===== src/rtl/ofdm_pkg.sv =====
// Shared definitions for the OFDM symbol scheduler.
//   state_t        : scheduler FSM encoding
//   MOD_QPSK/QAM16 : modulation select values (cfg_qam16 / map_qam16)
//   bits_per_slot  : payload bits consumed by one data slot
//   slot_mask      : mask of the valid bits inside a 4-bit slot word
//   LFSR_SEED/TAPS : scrambler polynomial x^7 + x^4 + 1 and its frame seed
//   lfsr_step      : one scrambler shift
//   PILOT_BITS_DEF : default word driven on pilot slots
package ofdm_pkg;

  typedef enum logic [1:0] {
    ST_IDLE  = 2'd0,
    ST_FETCH = 2'd1,
    ST_EMIT  = 2'd2,
    ST_DONE  = 2'd3
  } state_t;

  localparam logic MOD_QPSK  = 1'b0;
  localparam logic MOD_QAM16 = 1'b1;

  localparam logic [3:0] PILOT_BITS_DEF = 4'b0000;

  localparam logic [6:0] LFSR_SEED = 7'h7F;
  // Feedback taps for x^7 and x^4 (bit 6 and bit 3 of the shift register).
  localparam logic [6:0] LFSR_TAPS = 7'b1001000;

  function automatic logic [3:0] bits_per_slot(input logic qam16);
    return (qam16 == MOD_QAM16) ? 4'd4 : 4'd2;
  endfunction

  function automatic logic [3:0] slot_mask(input logic qam16);
    return (qam16 == MOD_QPSK) ? 4'b0011 : 4'b1111;
  endfunction

  // Output bit is s[6]; the feedback bit enters at the bottom.
  function automatic logic [6:0] lfsr_step(input logic [6:0] s);
    return {s[5:0], ^(s & LFSR_TAPS)};
  endfunction

endpackage


===== src/rtl/ofdm_scrambler.sv =====
// Payload scrambler for the OFDM symbol scheduler (built only with
// OFDM_SCRAMBLER_EN defined).
//   clk, rst : clock, asynchronous active-high reset
//   seed     : reload LFSR_SEED (frame start)
//   adv      : a data slot word is being taken; advance 2 (QPSK) or 4 (16-QAM)
//   qam16    : modulation of the current frame
//   din      : raw slot word, LSB is the first payload bit
//   dout     : din XOR keystream, keystream bit i applied to din[i]
`ifdef OFDM_SCRAMBLER_EN
module ofdm_scrambler
  import ofdm_pkg::*;
(
  input  logic       clk,
  input  logic       rst,
  input  logic       seed,
  input  logic       adv,
  input  logic       qam16,
  input  logic [3:0] din,
  output logic [3:0] dout
);

  logic [6:0] lfsr;
  logic [6:0] st2;
  logic [6:0] st4;
  logic [3:0] ks;

  // Unroll four shifts: keystream bits for the slot plus the states after
  // two and four data bits.
  always_comb begin
    logic [6:0] s;
    s   = lfsr;
    ks  = '0;
    st2 = lfsr;
    for (int i = 0; i < 4; i++) begin
      ks[i] = s[6];
      s     = lfsr_step(s);
      if (i == 1) st2 = s;
    end
    st4 = s;
  end

  assign dout = din ^ (ks & slot_mask(qam16));

  always_ff @(posedge clk or posedge rst) begin
    if (rst) begin
      lfsr <= LFSR_SEED;
    end else if (seed) begin
      lfsr <= LFSR_SEED;
    end else if (adv) begin
      lfsr <= (qam16 == MOD_QAM16) ? st4 : st2;
    end
  end

endmodule
`endif


===== src/rtl/ofdm_symbol_scheduler.sv =====
// OFDM symbol scheduler: pulls payload bytes, slices them LSB-first into
// QPSK (2 b) or 16-QAM (4 b) slot words, inserts pilot slots every
// cfg_pilot_per subcarriers, pads the final OFDM symbol and hands every
// subcarrier slot to the mapper over valid/ready.
// Optional feature: define OFDM_SCRAMBLER_EN to XOR data bits with a
// x^7+x^4+1 LFSR keystream (seed 7'h7F at each frame start).
// Ports:
//   clk, rst            : clock, asynchronous active-high reset
//   start               : frame start pulse (ignored unless idle, nsc!=0, len!=0)
//   cfg_qam16/nsc/pilot_per/len : frame configuration, latched at start
//   in_valid/in_data/in_ready   : payload byte stream
//   map_valid/map_ready         : slot handshake to the mapper
//   map_bits/map_qam16/map_pilot/map_last : slot word and attributes
//   busy, done, ofdm_cnt        : frame status
module ofdm_symbol_scheduler
  import ofdm_pkg::*;
#(
  parameter int         NSC_W      = 6,
  parameter logic [3:0] PILOT_BITS = PILOT_BITS_DEF
) (
  input  logic             clk,
  input  logic             rst,
  input  logic             start,
  input  logic             cfg_qam16,
  input  logic [NSC_W-1:0] cfg_nsc,
  input  logic [3:0]       cfg_pilot_per,
  input  logic [7:0]       cfg_len,
  input  logic             in_valid,
  input  logic [7:0]       in_data,
  output logic             in_ready,
  output logic             map_valid,
  input  logic             map_ready,
  output logic [3:0]       map_bits,
  output logic             map_qam16,
  output logic             map_pilot,
  output logic             map_last,
  output logic             busy,
  output logic             done,
  output logic [7:0]       ofdm_cnt
);

  function automatic logic [7:0] sat_inc(input logic [7:0] v);
    return (v == 8'hFF) ? v : v + 8'd1;
  endfunction

  state_t           state;
  logic             qam16_r;
  logic [NSC_W-1:0] nsc_m1_r;
  logic [3:0]       pper_r;
  logic [7:0]       bytes_left;
  logic [3:0]       bits_left;
  logic [7:0]       buf_r;
  logic [NSC_W-1:0] sc_idx;
  logic [3:0]       pil_cnt;

  logic             start_ok;
  logic             byte_acc;
  logic             xfer;
  logic [3:0]       bps;
  logic             is_data;
  logic             sym_end;
  logic [3:0]       nx_bits;
  logic [7:0]       nx_buf;
  logic [NSC_W-1:0] nx_sc;
  logic [3:0]       nx_pil;
  logic             nx_last;
  logic             frame_end;
  logic [3:0]       ctx_pper;
  logic [3:0]       ctx_pil;
  logic [3:0]       ctx_bits;
  logic [7:0]       ctx_bytes;
  logic             dec_pilot;
  logic             dec_data;
  logic             dec_fetch;
  logic [3:0]       raw_word;
  logic [3:0]       scr_word;
  logic [3:0]       data_word;

  assign start_ok = (state == ST_IDLE) && start && (cfg_nsc != '0) && (cfg_len != 8'd0);
  assign byte_acc = (state == ST_FETCH) && in_valid && in_ready;
  assign xfer     = (state == ST_EMIT) && map_valid && map_ready;
  assign bps      = bits_per_slot(qam16_r);
  // Pad slots are the only non-pilot slots emitted with an empty buffer.
  assign is_data  = !map_pilot && (bits_left != 4'd0);
  assign sym_end  = (sc_idx == nsc_m1_r);

  // Slot context after the current slot is transferred.
  always_comb begin
    nx_bits = bits_left;
    nx_buf  = buf_r;
    if (is_data) begin
      nx_bits = bits_left - bps;
      nx_buf  = buf_r >> bps;
    end
    nx_sc = sym_end ? '0 : sc_idx + NSC_W'(1);
    if (sym_end || (pil_cnt == pper_r - 4'd1)) begin
      nx_pil = 4'd0;
    end else begin
      nx_pil = pil_cnt + 4'd1;
    end
    nx_last   = (nx_sc == nsc_m1_r);
    frame_end = sym_end && (bytes_left == 8'd0) && (nx_bits == 4'd0);
  end

  // Slot decision: at frame start from the fresh configuration, otherwise
  // from the post-transfer context.
  always_comb begin
    if (state == ST_IDLE) begin
      ctx_pper  = cfg_pilot_per;
      ctx_pil   = 4'd0;
      ctx_bits  = 4'd0;
      ctx_bytes = cfg_len;
    end else begin
      ctx_pper  = pper_r;
      ctx_pil   = nx_pil;
      ctx_bits  = nx_bits;
      ctx_bytes = bytes_left;
    end
    dec_pilot = (ctx_pper != 4'd0) && (ctx_pil == 4'd0);
    dec_data  = !dec_pilot && (ctx_bits != 4'd0);
    dec_fetch = !dec_pilot && !dec_data && (ctx_bytes != 8'd0);
  end

  assign raw_word = (state == ST_FETCH) ? in_data[3:0] : nx_buf[3:0];

`ifdef OFDM_SCRAMBLER_EN
  logic load_data;
  assign load_data = byte_acc || (xfer && !frame_end && dec_data);

  ofdm_scrambler u_scrambler (
    .clk   (clk),
    .rst   (rst),
    .seed  (start_ok),
    .adv   (load_data),
    .qam16 (qam16_r),
    .din   (raw_word),
    .dout  (scr_word)
  );
`else
  assign scr_word = raw_word;
`endif

  assign data_word = scr_word & slot_mask(qam16_r);

  always_ff @(posedge clk or posedge rst) begin
    if (rst) begin
      state      <= ST_IDLE;
      qam16_r    <= 1'b0;
      nsc_m1_r   <= '0;
      pper_r     <= 4'd0;
      bytes_left <= 8'd0;
      bits_left  <= 4'd0;
      buf_r      <= 8'd0;
      sc_idx     <= '0;
      pil_cnt    <= 4'd0;
      ofdm_cnt   <= 8'd0;
      in_ready   <= 1'b0;
      map_valid  <= 1'b0;
      map_bits   <= 4'd0;
      map_qam16  <= 1'b0;
      map_pilot  <= 1'b0;
      map_last   <= 1'b0;
      busy       <= 1'b0;
      done       <= 1'b0;
    end else begin
      done <= 1'b0;
      case (state)
        ST_IDLE: begin
          if (start_ok) begin
            qam16_r    <= cfg_qam16;
            nsc_m1_r   <= cfg_nsc - NSC_W'(1);
            pper_r     <= cfg_pilot_per;
            bytes_left <= cfg_len;
            bits_left  <= 4'd0;
            sc_idx     <= '0;
            pil_cnt    <= 4'd0;
            ofdm_cnt   <= 8'd0;
            busy       <= 1'b1;
            if (dec_pilot) begin
              state     <= ST_EMIT;
              map_valid <= 1'b1;
              map_bits  <= PILOT_BITS;
              map_pilot <= 1'b1;
              map_qam16 <= cfg_qam16;
              map_last  <= (cfg_nsc == NSC_W'(1));
            end else begin
              state    <= ST_FETCH;
              in_ready <= 1'b1;
            end
          end
        end

        ST_FETCH: begin
          if (byte_acc) begin
            buf_r      <= in_data;
            bits_left  <= 4'd8;
            bytes_left <= bytes_left - 8'd1;
            in_ready   <= 1'b0;
            state      <= ST_EMIT;
            map_valid  <= 1'b1;
            map_bits   <= data_word;
            map_pilot  <= 1'b0;
            map_qam16  <= qam16_r;
            map_last   <= sym_end;
          end
        end

        ST_EMIT: begin
          if (xfer) begin
            buf_r     <= nx_buf;
            bits_left <= nx_bits;
            sc_idx    <= nx_sc;
            pil_cnt   <= nx_pil;
            if (sym_end) begin
              ofdm_cnt <= sat_inc(ofdm_cnt);
            end
            if (frame_end) begin
              state     <= ST_DONE;
              busy      <= 1'b0;
              done      <= 1'b1;
              map_valid <= 1'b0;
              map_bits  <= 4'd0;
              map_pilot <= 1'b0;
              map_qam16 <= 1'b0;
              map_last  <= 1'b0;
            end else if (dec_fetch) begin
              state     <= ST_FETCH;
              in_ready  <= 1'b1;
              map_valid <= 1'b0;
              map_bits  <= 4'd0;
              map_pilot <= 1'b0;
              map_last  <= 1'b0;
            end else begin
              map_bits  <= dec_pilot ? PILOT_BITS : (dec_data ? data_word : 4'd0);
              map_pilot <= dec_pilot;
              map_qam16 <= qam16_r;
              map_last  <= nx_last;
            end
          end
        end

        ST_DONE: begin
          state <= ST_IDLE;
        end

        default: begin
          state <= ST_IDLE;
        end
      endcase
    end
  end

endmodule


===== config.mk =====
export PLATFORM = ihp-sg13g2
export DESIGN_NAME = ofdm_symbol_scheduler
export DESIGN_NICKNAME = d
export VERILOG_FILES = /design/src/rtl/ofdm_pkg.sv /design/src/rtl/ofdm_scrambler.sv /design/src/rtl/ofdm_symbol_scheduler.sv
export SDC_FILE = /design/constraint.sdc
export NUM_CORES = 1
export LEC_CHECK = 0
export BUFFER_PORTS_ARGS = -buffer_cell sg13g2_buf_4
export CORE_MARGIN = 20
export CORE_UTILIZATION = 55
export DETAILED_ROUTE_END_ITERATION = 6
export PLACE_DENSITY = 0.83
export SETUP_SLACK_MARGIN = 0.5
export SKIP_CTS_REPAIR_TIMING = 1
export SLEW_MARGIN = 20
export SYNTH_ARGS = -nofsm -noshare
export SYNTH_HDL_FRONTEND = slang
export SYNTH_SLANG_ARGS = --single-unit

===== constraint.sdc =====
create_clock -name clk -period 3.4 [get_ports clk]
set_clock_uncertainty 0.1 [all_clocks]
set_input_delay 0.51 -clock clk [delete_from_list [all_inputs] [get_ports clk]]
set_output_delay 0.51 -clock clk [all_outputs]
set_load 0.03 [all_outputs]

==> After elaboration in Yosys (flattened, before gate mapping) <==
Index checks and enable logic that the tools add are counted.
{ "op_classes": {"n_addsub": 7, "n_eq_ne": 21, "shifts": 1, "muxes": 86, "bitwise": 1, "n_reduce_logical": 45} }
{ "ops": {"columns": ["operator", "count"], "rows": [
  ["$mux W8", 10],
  ["$mux W4", 19],
  ["$pmux W8 S2", 3],
  ["$mux W1", 33],
  ["$pmux W4 S3", 2],
  ["$ne A2 B2 Y1 const B", 11],
  ["$mux W6", 3],
  ["$reduce_and A4 Y1", 4],
  ["$reduce_bool A8 Y1", 2],
  ["$pmux W1 S3", 5],
  ["$logic_and A1 B1 Y1", 14],
  ["$eq A6 B6 Y1", 2],
  ["$mux W2", 6],
  ["$pmux W6 S2", 1],
  ["$reduce_and A6 Y1", 2],
  ["$reduce_bool A4 Y1", 3],
  ["$reduce_and A5 Y1", 2],
  ["$reduce_and A3 Y1", 3],
  ["$add A8 B1 Y8 const B", 1],
  ["$eq A8 B8 Y1 const B", 1],
  ["$logic_not A4 Y1", 2],
  ["$logic_not A8 Y1", 1],
  ["$pmux W2 S4", 1],
  ["$pmux W4 S2", 1],
  ["other kinds (23)", 29]
]} }
{ "totals": {"register_bits": 62, "elab_cells": 180} }

==> Longest topological paths before layout <==
Gate-level depths: netlist (run 1).
{ "logic_depth": {"ltp_word": 16, "mapped_depth": 11} }

==> Least setup slack after synthesis (run 1) <==
No wires, ideal clock.
{ "synth_path": {"path_kind": "in2reg", "startpoint": "input port cfg_nsc[2]", "endpoint": "register bytes_left[5]", "arrival_ns": 1.434, "required_time_ns": 3.172, "slack_ns": 1.738, "path_stages": 9, "path_buffers": 3, "path_cell_list": "nor4_1 a221oi_1 buf_4 and2_1 buf_2 nor2_1 buf_2 o21ai_1 o21ai_1"} }
{ "synth_via": {"elab_chain_cells": 5} }
{ "synth_rtl": {"columns": ["item", "line", "rtl"], "rows": [
  ["start, declared", "ofdm_symbol_scheduler.sv:25", "input logic [NSC_W-1:0] cfg_nsc,"],
  ["$reduce_bool A6 Y1", "ofdm_symbol_scheduler.sv:79", "assign start_ok = (state == ST_IDLE) && start && (cfg_nsc != '0) && (cfg_len != 8'd0);"],
  ["$logic_and A1 B1 Y1 (2 in a row)", "ofdm_symbol_scheduler.sv:79", null],
  ["$ne A2 B2 Y1 (no line)", null, null],
  ["$reduce_and A3 Y1 (no line)", null, null],
  ["end signal, assigned", "ofdm_symbol_scheduler.sv:173", "bytes_left <= cfg_len;"],
  ["end signal, assigned", "ofdm_symbol_scheduler.sv:197", "bytes_left <= bytes_left - 8'd1;"],
  ["end, declared", "ofdm_symbol_scheduler.sv:50", "logic [7:0] bytes_left;"]
]} }
No other way between the ends.
A chain may end at the register's enable or synchronous reset.

==> Worst setup path after layout (run 1) <==
{ "layout_path": {"startpoint": "input port cfg_nsc[2]", "endpoint": "register map_pilot"} }
{ "layout_via": {"elab_chain_cells": 5} }
{ "layout_rtl": {"columns": ["item", "line", "rtl"], "rows": [
  ["$reduce_bool A6 Y1", "ofdm_symbol_scheduler.sv:79", null],
  ["$logic_and A1 B1 Y1 (2 in a row)", "ofdm_symbol_scheduler.sv:79", null],
  ["$ne A2 B2 Y1 (no line)", null, null],
  ["$reduce_and A5 Y1 (no line)", null, null],
  ["end signal, assigned", "ofdm_symbol_scheduler.sv:235", "map_pilot <= dec_pilot;"],
  ["end, declared", "ofdm_symbol_scheduler.sv:35", "output logic map_pilot,"]
]} }
No other way between the ends.

==> flow_summary.toml, run 1 <==
[status]
status = "complete, but fails checks"
failed_checks = "max-fanout violations"

[routing]
via_count = 3880
drt-vias-per-instance = 6.87
drc = 0
wl_per_cell_um = 26.1
firstDrtPassIters = 4
dr_wl_metal3_um = 6770
drt-metal2-wl_um = 7120
number_of_violations_reported_at_the_end_of_detailed_routing_iteration_0 = 229
final_antenna_net_count = 0
metal4_length_um = 870
detail_route.wirelength_um = 14800

[hold_path]
min_path_cells = 2
worstHoldPathType = "reg -> reg"
hold_end = "map_bits[2]"
min_from = "map_bits[2]"

[synthesis]
synth-seq-area-share_pct = 41.4
synth_seq_cells = 61
synth_top_flop_cell = "sg13g2_dfrbpq_1"
syn_nets = 532
synth_top_area_share_pct = 41.4
synth_cell_types = 36
synth_warnings = 1
synth_top_cells_by_area = "sg13g2_dfrbpq_1, sg13g2_o21ai_1, sg13g2_a21oi_1, sg13g2_nand2_1, sg13g2_nor2_1"
syn_inst = 500
synthesis.area_sq_um = 7220
netlist.top_cell.by_area = "sg13g2_dfrbpq_1"
synthesis.area_per_instance_sq_um = 14.4

[setup_path]
setup.worst_path.class = "in -> reg"
rrSetupSlack_ps = 1620
worst_r2r_path_depth = 8
timing.critical_path.fanout_max = 7
critPathCaptureType = "flop"
crit_reg_reg_startpoint = "state[1]"
crit_arrival_ps = 1930
timing.critical_path.from_type = "input port"
reg2reg_to = "bytes_left[0]"
crit_required_ps = 3490

[sta]
fmax_ghz = 0.543
post-route-min-period_ps = 1840
layout_worst_path_cycle_share_pct = 54.2
fin_hold_ws_ps = 194
report.final.hold_viol_count = 0
fin_setup_tns_ps = 0
layout_setup_ws_ps = 1560
timing.final.max_slew_violations = 0
drv_fanout = 1
setup-violations-final = 0
slew-limit-headroom_pct = 81.8
worstMarginPinSlew_ps = 455
rsz0062_at_grt = "false"

[die]
count_of_boundary_i_o_pins = 51
fp.dieArea_sq_um = 23900
die_width_um = 155
floorplan.core_area_sq_um = 12500
effective_utilization_at_floorplan_pct = 57.6
num_rows = 29
number_of_tap_cells_added_at_floorplan = 0
die_y_um = 155

[place]
placed_area_sq_um = 7770
dp.final_hpwl_um = 11500
dp.cells = 545
routabilityCongestion = 0.521
worst_slack_after_detailed_placement_ps = 1270
place.port_buffers = 50

[global_route]
number_of_global_route_vias_before_repair = 3722
first_pass_grt_wire_length_um = 23600
grt_start_max_net_pins = 17
grt_use_total_pct = 8.63
grt_overflow_total = 0
grt_antenna_before_repair = 0

[cells_and_area]
most-common-layout-cells = "sg13g2_o21ai_1, sg13g2_dfrbpq_1, sg13g2_buf_4, sg13g2_nand2_1"
relative_area_change_from_synthesis_to_final_layout_pct = 13.3
final_core_utilization_pct = 65.3
stdcell_count = 565
mostFrequentLayoutCell = "sg13g2_o21ai_1"
layout-drive-gt1-share_pct = 14.0
finalNetCount = 596
antennaDiodeCount = 0
final_area_sq_um = 8180

[clocking]
inserted_clock_buffers = 17
clk_transition_reported_paths_ps = 30
maximum_buffer_depth_of_the_clock_tree = 2
cts_sinks = 61
tritoncts = "done"
cts_root_buf = "sg13g2_buf_4"
cts.htree.levels = 4
worst_skew_pair.late_latency_ps = 330

[power]
p_leak_nw = 322
power.total_mw = 3.18
irDropWorstVdd_mv = 5.40
power-per-cell-area_nw_per_um2 = 389

[flow_run]
drv.max_cap_violation_count = 0
## where the power goes
part | internal [mW] | switching, mW | total, mW
Clock | 0.357 | 0.206 | 0.563
Sequential | 1.31 | 0.150 | 1.46
Combinational | 0.445 | 0.711 | 1.16
Total | 2.11 | 1.07 | 3.18
## synthesized netlist by cell type (3+ instances only)
| master | count |
|---|---|
| sg13g2_inv_1 | 30 |
| sg13g2_xnor2_1 | 14 |
| sg13g2_nor2_1 | 33 |
| sg13g2_buf_2 | 13 |
| sg13g2_nor2b_1 | 12 |
| sg13g2_nor4_1 | 6 |
| sg13g2_a221oi_1 | 12 |
| sg13g2_a22oi_1 | 16 |
| sg13g2_nand3_1 | 16 |
| sg13g2_and4_1 | 4 |
| sg13g2_nor3_1 | 16 |
| sg13g2_buf_8 | 3 |
| sg13g2_buf_1 | 21 |
| sg13g2_and2_1 | 17 |
| sg13g2_xor2_1 | 6 |
| sg13g2_nand2_1 | 39 |
| sg13g2_dfrbpq_1 | 61 |
| sg13g2_o21ai_1 | 73 |
| sg13g2_nand2b_1 | 13 |
| sg13g2_nand4_1 | 6 |
| sg13g2_mux2_1 | 5 |
| sg13g2_or2_1 | 8 |
| sg13g2_a21o_1 | 11 |
| sg13g2_or3_1 | 6 |
| sg13g2_nor2_2 | 4 |
| sg13g2_buf_4 | 4 |
| sg13g2_a21oi_1 | 37 |
## cell type report
cell class,instances,area [sq um]
flip-flops and latches,61,2990
repair buffers,87,994
inverters,30,163
fillers,624,4350
clock inverters,3,16.3
clock buffers,17,392
multi-input cells,367,3620
## worst max-delay path, stage by stage
cell	delay (ps)
sg13g2_buf_4	70
sg13g2_nor4_1	60
sg13g2_a221oi_1	410
sg13g2_nor2b_1	220
sg13g2_nand2b_1	110
sg13g2_nand3_1	190
sg13g2_buf_1	190
sg13g2_a221oi_1	180
## kinds of logic after synthesis
kind of cell | after synthesis | share of synthesized area (%)
AO/OA/AOI/OAI | 153 | 21.4
AND/OR/NAND/NOR | 189 | 23.5
buffers and inverters | 72 | 8.42
multiplexers | 5 | 1.26
XOR/XNOR | 20 | 4.02
flip-flops | 61 | 41.4
## sequential cells by signal, indices dropped and copies added, names as in the netlist
| signal | count |
|---|---|
| map_last | 1 |
| map_valid | 1 |
| qam16_r | 1 |
| bytes_left | 8 |
| sc_idx | 6 |
| state | 2 |
| busy | 1 |
| done | 1 |
| bits_left | 3 |
| in_ready | 1 |
| pil_cnt | 4 |
| nsc_m1_r | 6 |
| map_qam16 | 1 |
| map_pilot | 1 |
| pper_r | 4 |
| buf_r | 8 |
| map_bits | 4 |
| ofdm_cnt | 8 |
## layer usage
layer   GRT usage (%)  share of wire [%]
Metal2           21.6                 48
Metal3           13.8                 46
Metal4              0                5.9
Metal5              0                  0
## worst max path at each step
stage               endpoint       start  cells past startpoint  slack [ps]
2_1_floorplan   bits_left[1]         rst                      1        1510
5_1_grt        bytes_left[0]    state[1]                      8        1470
6_report           map_pilot  cfg_nsc[2]                      8        1560
4_1_cts          ofdm_cnt[0]  cfg_len[2]                      9        1600
3_3_place_gp   bytes_left[0]  cfg_len[2]                      9        1320
3_5_place_dp   bytes_left[0]  cfg_len[2]                      9        1270
Power figures use the tool's default switching activity.
==> run 2: changes to the inputs <==
==> constraint.sdc (replaced) <==
create_clock -name clk -period 1.78 [get_ports clk]
set_clock_uncertainty 0.1 [all_clocks]
set_input_delay 0.267 -clock clk [delete_from_list [all_inputs] [get_ports clk]]
set_output_delay 0.267 -clock clk [all_outputs]
set_load 0.03 [all_outputs]
==> run 2 against run 1 <==
  * The flow still finishes with violations (max-fanout violations)
  * Register-to-register slack got worse by 1400 ps
  * Combinational power rose by 130%
  * Clock power rose by 110%
  * Largest power group unchanged
==> flow_summary.toml, run 2 (synthesis results as in run 1) <==
[sta]
fmax_ghz = 0.656
fin_hold_ws_ps = 25.5
post-route-min-period_ps = 1530
slew-limit-headroom_pct = 89.8
fin_setup_tns_ps = 0
drv_fanout = 1
worstMarginPinSlew_ps = 257
setup-violations-final = 0
timing.final.max_slew_violations = 0
layout_worst_path_cycle_share_pct = 85.7
report.final.hold_viol_count = 0
rsz0062_at_grt = "true"

[place]
routabilityCongestion = 0.505
placed_area_sq_um = 7940
dp.cells = 557
place.port_buffers = 50
dp.final_hpwl_um = 11700

[clocking]
cts_sinks = 61
cts.htree.levels = 4
inserted_clock_buffers = 17
cts_root_buf = "sg13g2_buf_4"
maximum_buffer_depth_of_the_clock_tree = 2
clk_transition_reported_paths_ps = 30
tritoncts = "done"
worst_skew_pair.late_latency_ps = 340

[hold_path]
worstHoldPathType = "in -> reg"

[die]
floorplan.core_area_sq_um = 12500
effective_utilization_at_floorplan_pct = 57.6
number_of_tap_cells_added_at_floorplan = 0
count_of_boundary_i_o_pins = 51
die_y_um = 155
fp.dieArea_sq_um = 23900
num_rows = 29
die_width_um = 155

[cells_and_area]
finalNetCount = 662
mostFrequentLayoutCell = "sg13g2_buf_1"
relative_area_change_from_synthesis_to_final_layout_pct = 26.8
antennaDiodeCount = 0
biggestRegsByFlops = "buf_r (8), bytes_left (8), ofdm_cnt (8)"
final_core_utilization_pct = 73.1
stdcell_count = 643
layout-drive-gt1-share_pct = 25.0
most-common-layout-cells = "sg13g2_buf_1, sg13g2_o21ai_1, sg13g2_buf_4, sg13g2_dfrbpq_1, sg13g2_a21oi_1"
final_area_sq_um = 9160

[global_route]
grt_start_max_net_pins = 17
first_pass_grt_wire_length_um = 23900
grt_overflow_total = 0
grt_use_total_pct = 8.72
grt_antenna_before_repair = 0
number_of_global_route_vias_before_repair = 3827

[power]
power-per-cell-area_nw_per_um2 = 732
irDropWorstVdd_mv = 10.5
p_leak_nw = 281

[setup_path]
cp.buffers_inverters = 0
crit_arrival_ps = 1630
cpPeakStageDelay_ps = 240
critPathCaptureType = "flop"
worst_r2r_path_depth = 7
timing.critical_path.fanout_max = 6
critical_path.endpoint = "map_last"
setup.worst_path.class = "reg -> reg"
crit_required_ps = 1890
crit_reg_reg_startpoint = "sc_idx[2]"
critical_path_depth_in_cells = 7
cpLargestDelayFamily = "simple AND/OR/NAND/NOR gates"
timing.critical_path.from_type = "flop"
worstSetupStartpoint = "sc_idx[2]"
reg2reg_to = "map_last"
timing.critical_path.slowest_stage_cell = "sg13g2_dfrbpq_2"
path_cells = "and4_2, xnor2_1, mux2_1, or3_1, o21ai_1, nand4_1, a22oi_1"
rrSetupSlack_ps = 250

[routing]
number_of_violations_reported_at_the_end_of_detailed_routing_iteration_0 = 378
drt-vias-per-instance = 6.50
firstDrtPassIters = 4
via_count = 4177
detail_route.wirelength_um = 16200
final_antenna_net_count = 0
drc = 0
wl_per_cell_um = 25.1

[status]
failed_checks = "max-fanout violations"
status = "complete, but fails checks"

[flow_run]
drv.max_cap_violation_count = 0
[run 2: cell types whose count changed in the layout (fill, tap and decap cells not counted), moves of 7 or more]
cell / previous run / this run
sg13g2_nor2_1: 33 / 25
sg13g2_buf_2: 0 / 17
sg13g2_nor2_2: 4 / 12
sg13g2_dfrbpq_2: 0 / 16
sg13g2_buf_1: 37 / 84
sg13g2_dlygate4sd3_1: 0 / 7
sg13g2_nand2_2: 2 / 11
sg13g2_nand2_1: 39 / 30
sg13g2_dfrbpq_1: 61 / 45
[run 2: worst register-to-register path: stages (launching register included)]
cell	delay (ps)
sg13g2_dfrbpq_2	240
sg13g2_and4_2	230
sg13g2_xnor2_1	110
sg13g2_mux2_1	180
sg13g2_or3_1	160
sg13g2_o21ai_1	70
sg13g2_nand4_1	200
sg13g2_a22oi_1	100
[run 2: routing by layer]
layer   routed length, um  vias to the layer above  track usage, %  share of wire (%)
Metal5                  7                        -               0              0.043
Metal4               1090                        2           0.116                6.7
Metal3               6960                      192            13.7                 43
Metal2               8090                     1929            22.1                 50
Metal1                  -                     2054               -                  -
[run 2: layout make-up]
| cell class | instances | area [sq um] |
|---|---|---|
| multi-input cells | 367 | 3820 |
| fillers | 555 | 3370 |
| inverters | 30 | 167 |
| repair buffers | 153 | 1650 |
| clock inverters | 3 | 16.3 |
| clock buffers | 29 | 479 |
| flip-flops and latches | 61 | 3020 |
[run 2: worst min path at each step]
stage / to / depth (start not counted) / start / slack [ps]
2_1_floorplan: bytes_left[6] / 2 / bytes_left[6] / 170
3_3_place_gp: map_bits[3] / 2 / map_bits[3] / 180
3_5_place_dp: map_bits[3] / 2 / map_bits[3] / 180
4_1_cts: pper_r[0] / 3 / cfg_pilot_per[0] / -20
5_1_grt: buf_r[7] / 3 / in_data[7] / 0.3
6_report: buf_r[7] / 3 / in_data[7] / 30
[run 2: where the power goes]
part           internal [mW]  switching [mW]
clock network          0.757           0.417
logic                   1.16            1.52
registers               2.52           0.322
[run 2: metrics by stage]
stage | setup slack [ps] | power, mW
finish | 255 | 6.70
global route | 216 | 7.04
CTS | 183 | 6.23
detailed placement | 109 | 5.03
global placement | 192 | 4.95
floorplan | 391 | 4.52
==> run 3: changes to the inputs <==
--- a/config.mk
+++ b/config.mk
@@ -6,10 +6,13 @@
 export NUM_CORES = 1
 export LEC_CHECK = 0
 export BUFFER_PORTS_ARGS = -buffer_cell sg13g2_buf_4
+export CELL_PAD_IN_SITES_DETAIL_PLACEMENT = 0
+export CELL_PAD_IN_SITES_GLOBAL_PLACEMENT = 1
 export CORE_MARGIN = 20
-export CORE_UTILIZATION = 55
+export CORE_UTILIZATION = 46
 export DETAILED_ROUTE_END_ITERATION = 6
-export PLACE_DENSITY = 0.83
+export MAX_ROUTING_LAYER = Metal4
+export PLACE_DENSITY = 0.87
 export SETUP_SLACK_MARGIN = 0.5
 export SKIP_CTS_REPAIR_TIMING = 1
 export SLEW_MARGIN = 20
==> run 3 against run 2 <==
  * The run still ends with max-fanout violations unresolved
  * Maximum frequency shrank 0.37%
  * Non-clock buffer count shrank 6
  * Sequential power is essentially flat
  * Critical path type unchanged
  * Critical endpoint is now map_qam16
  * Largest cell class unchanged
  * Largest power group unchanged
  * Highest routed layer is now Metal4
==> flow_summary.toml, run 3 (synthesis results as in run 1) <==
[status]
status = "complete, but fails checks"
failed_checks = "max-fanout violations"

[power]
p_leak_nw = 434
power_switching_share_pct = 33.6
clkPwrFrac_pct = 18.1
power.share.sequential_pct = 42.9
intPower_mw = 4.40
power.share.combinational_pct = 39.0
power.switching_mw = 2.22
irDropWorstVdd_mv = 16.1
power-per-cell-area_nw_per_um2 = 736

[die]
fp.dieArea_sq_um = 27300
count_of_boundary_i_o_pins = 51
floorplan.core_area_sq_um = 15100
die_width_um = 165
number_of_tap_cells_added_at_floorplan = 0
effective_utilization_at_floorplan_pct = 47.8
die_y_um = 165
num_rows = 32

[routing]
via_count = 4067
detail_route.wirelength_um = 16000
drt-vias-per-instance = 6.38
firstDrtPassIters = 5
drc = 0
final_antenna_net_count = 0
wl_per_cell_um = 25.1
number_of_violations_reported_at_the_end_of_detailed_routing_iteration_0 = 198

[place]
dp.cells = 559
dp.final_hpwl_um = 12100
place.port_buffers = 50
placed_area_sq_um = 7950
routabilityCongestion = 0.612

[setup_path]
reg2reg_to = "map_qam16"
crit_required_ps = 1890
crit_arrival_ps = 1640
timing.critical_path.fanout_max = 4
timing.critical_path.slowest_stage_cell = "sg13g2_or4_1"
crit_reg_reg_startpoint = "bytes_left[1]"
path_cells = "or4_1, or4_1, nor4_2, a21oi_2, buf_8, a21o_1, a22oi_1"
worst_r2r_path_depth = 7
setup.worst_path.class = "reg -> reg"
cpMostUsedCell = "sg13g2_or4_1"
worstSetupStartpoint = "bytes_left[1]"
cp.buffers_inverters = 1
rrSetupSlack_ps = 250
cpPeakStageDelay_ps = 250
timing.critical_path.from_type = "flop"
cpLargestDelayFamily = "simple AND/OR/NAND/NOR gates"
critical_path_depth_in_cells = 7
critPathCaptureType = "flop"
critical_path.endpoint = "map_qam16"

[sta]
worstMarginPinSlew_ps = 292
layout_worst_path_cycle_share_pct = 86.0
rsz0062_at_grt = "true"
drv_fanout = 1
post-route-min-period_ps = 1530
fin_setup_tns_ps = 0
fmax_ghz = 0.653
timing.final.max_slew_violations = 0
report.final.hold_viol_count = 0
setup-violations-final = 0
slew-limit-headroom_pct = 88.4

[cells_and_area]
layout-drive-gt1-share_pct = 23.9
mostFrequentLayoutCell = "sg13g2_buf_1"
num-fill-cells = 828
antennaDiodeCount = 0
finalNetCount = 656
relative_area_change_from_synthesis_to_final_layout_pct = 24.7
biggestRegsByFlops = "buf_r (8), bytes_left (8), ofdm_cnt (8)"
area.sequential_sq_um = 3020
stdcell_count = 637
multi_input_comb_area_sq_um = 3770
most-common-layout-cells = "sg13g2_buf_1, sg13g2_o21ai_1, sg13g2_buf_4, sg13g2_dfrbpq_1, sg13g2_a21oi_1"
final_area_sq_um = 9000

[hold_path]
worstHoldPathType = "in -> reg"
min_from = "cfg_nsc[5]"

[clocking]
cts_sinks = 61
clk_transition_reported_paths_ps = 30
tritoncts = "done"
inserted_clock_buffers = 17
worst_skew_pair.late_latency_ps = 330
maximum_buffer_depth_of_the_clock_tree = 2
cts_root_buf = "sg13g2_buf_4"
cts.htree.levels = 4

[global_route]
number_of_global_route_vias_before_repair = 3944
grt_use_total_pct = 11.0
grt_antenna_before_repair = 0
grt_start_max_net_pins = 17
first_pass_grt_wire_length_um = 24800
grt_overflow_total = 0

[flow_run]
drv.max_cap_violation_count = 0
## run 3: worst min path at each step
| stage | end | cells past startpoint |
|---|---|---|
| final | nsc_m1_r[5] | 3 |
| after global routing | nsc_m1_r[5] | 3 |
| after CTS | pper_r[1] | 3 |
| after detailed placement | map_bits[2] | 2 |
| after global placement | map_bits[2] | 2 |
| after floorplan | bytes_left[6] | 2 |
## run 3: cell type report
| type | count | share of cell area (%) |
|---|---|---|
| multi-input cells | 367 | 41.9 |
| flip-flops and latches | 61 | 33.5 |
| repair buffers | 147 | 17.2 |
| clock buffers | 29 | 5.32 |
| inverters | 30 | 1.87 |
| clock inverters | 3 | 0.181 |
## run 3: routing by layer
| layer | GRT usage (%) | wire (um) | up-vias |
|---|---|---|---|
| Metal2 | 19.6 | 8160 | 1893 |
| Metal1 | - | - | 2037 |
| Metal3 | 12.9 | 7170 | 137 |
| Metal4 | 0 | 649 | 0 |
| Metal5 | - | 0 | - |
## run 3: through the flow
step | utilization (%) | power, mW | hold WS [ps] | worst slack [ps]
final | 59.6 | 6.62 | 12.8 | 249
after floorplan | - | 4.52 | 168 | 391
after global routing | 59.6 | 6.98 | 6.06 | 171
after CTS | 55.9 | 6.26 | -13.5 | 185
after global placement | 52.7 | 5.00 | 174 | 176
after detailed placement | 52.7 | 5.05 | 180 | 111
## run 3: worst min-delay path: cells and delay by family
| family | cells | cell delay, ps |
|---|---|---|
| buf+inv | 1 | 60 |
| compound gates | 1 | 40 |
| simple gates | 1 | 40 |
## run 3: power groups by stage
stage          clock network (mW)  registers, mW  logic, mW
2_1_floorplan                   0           2.77       1.74
3_3_place_gp                    0           2.82       2.18
3_5_place_dp                    0           2.83       2.22
4_1_cts                      1.21           2.81       2.24
5_1_grt                      1.28           2.89       2.82
6_report                     1.20           2.84       2.58
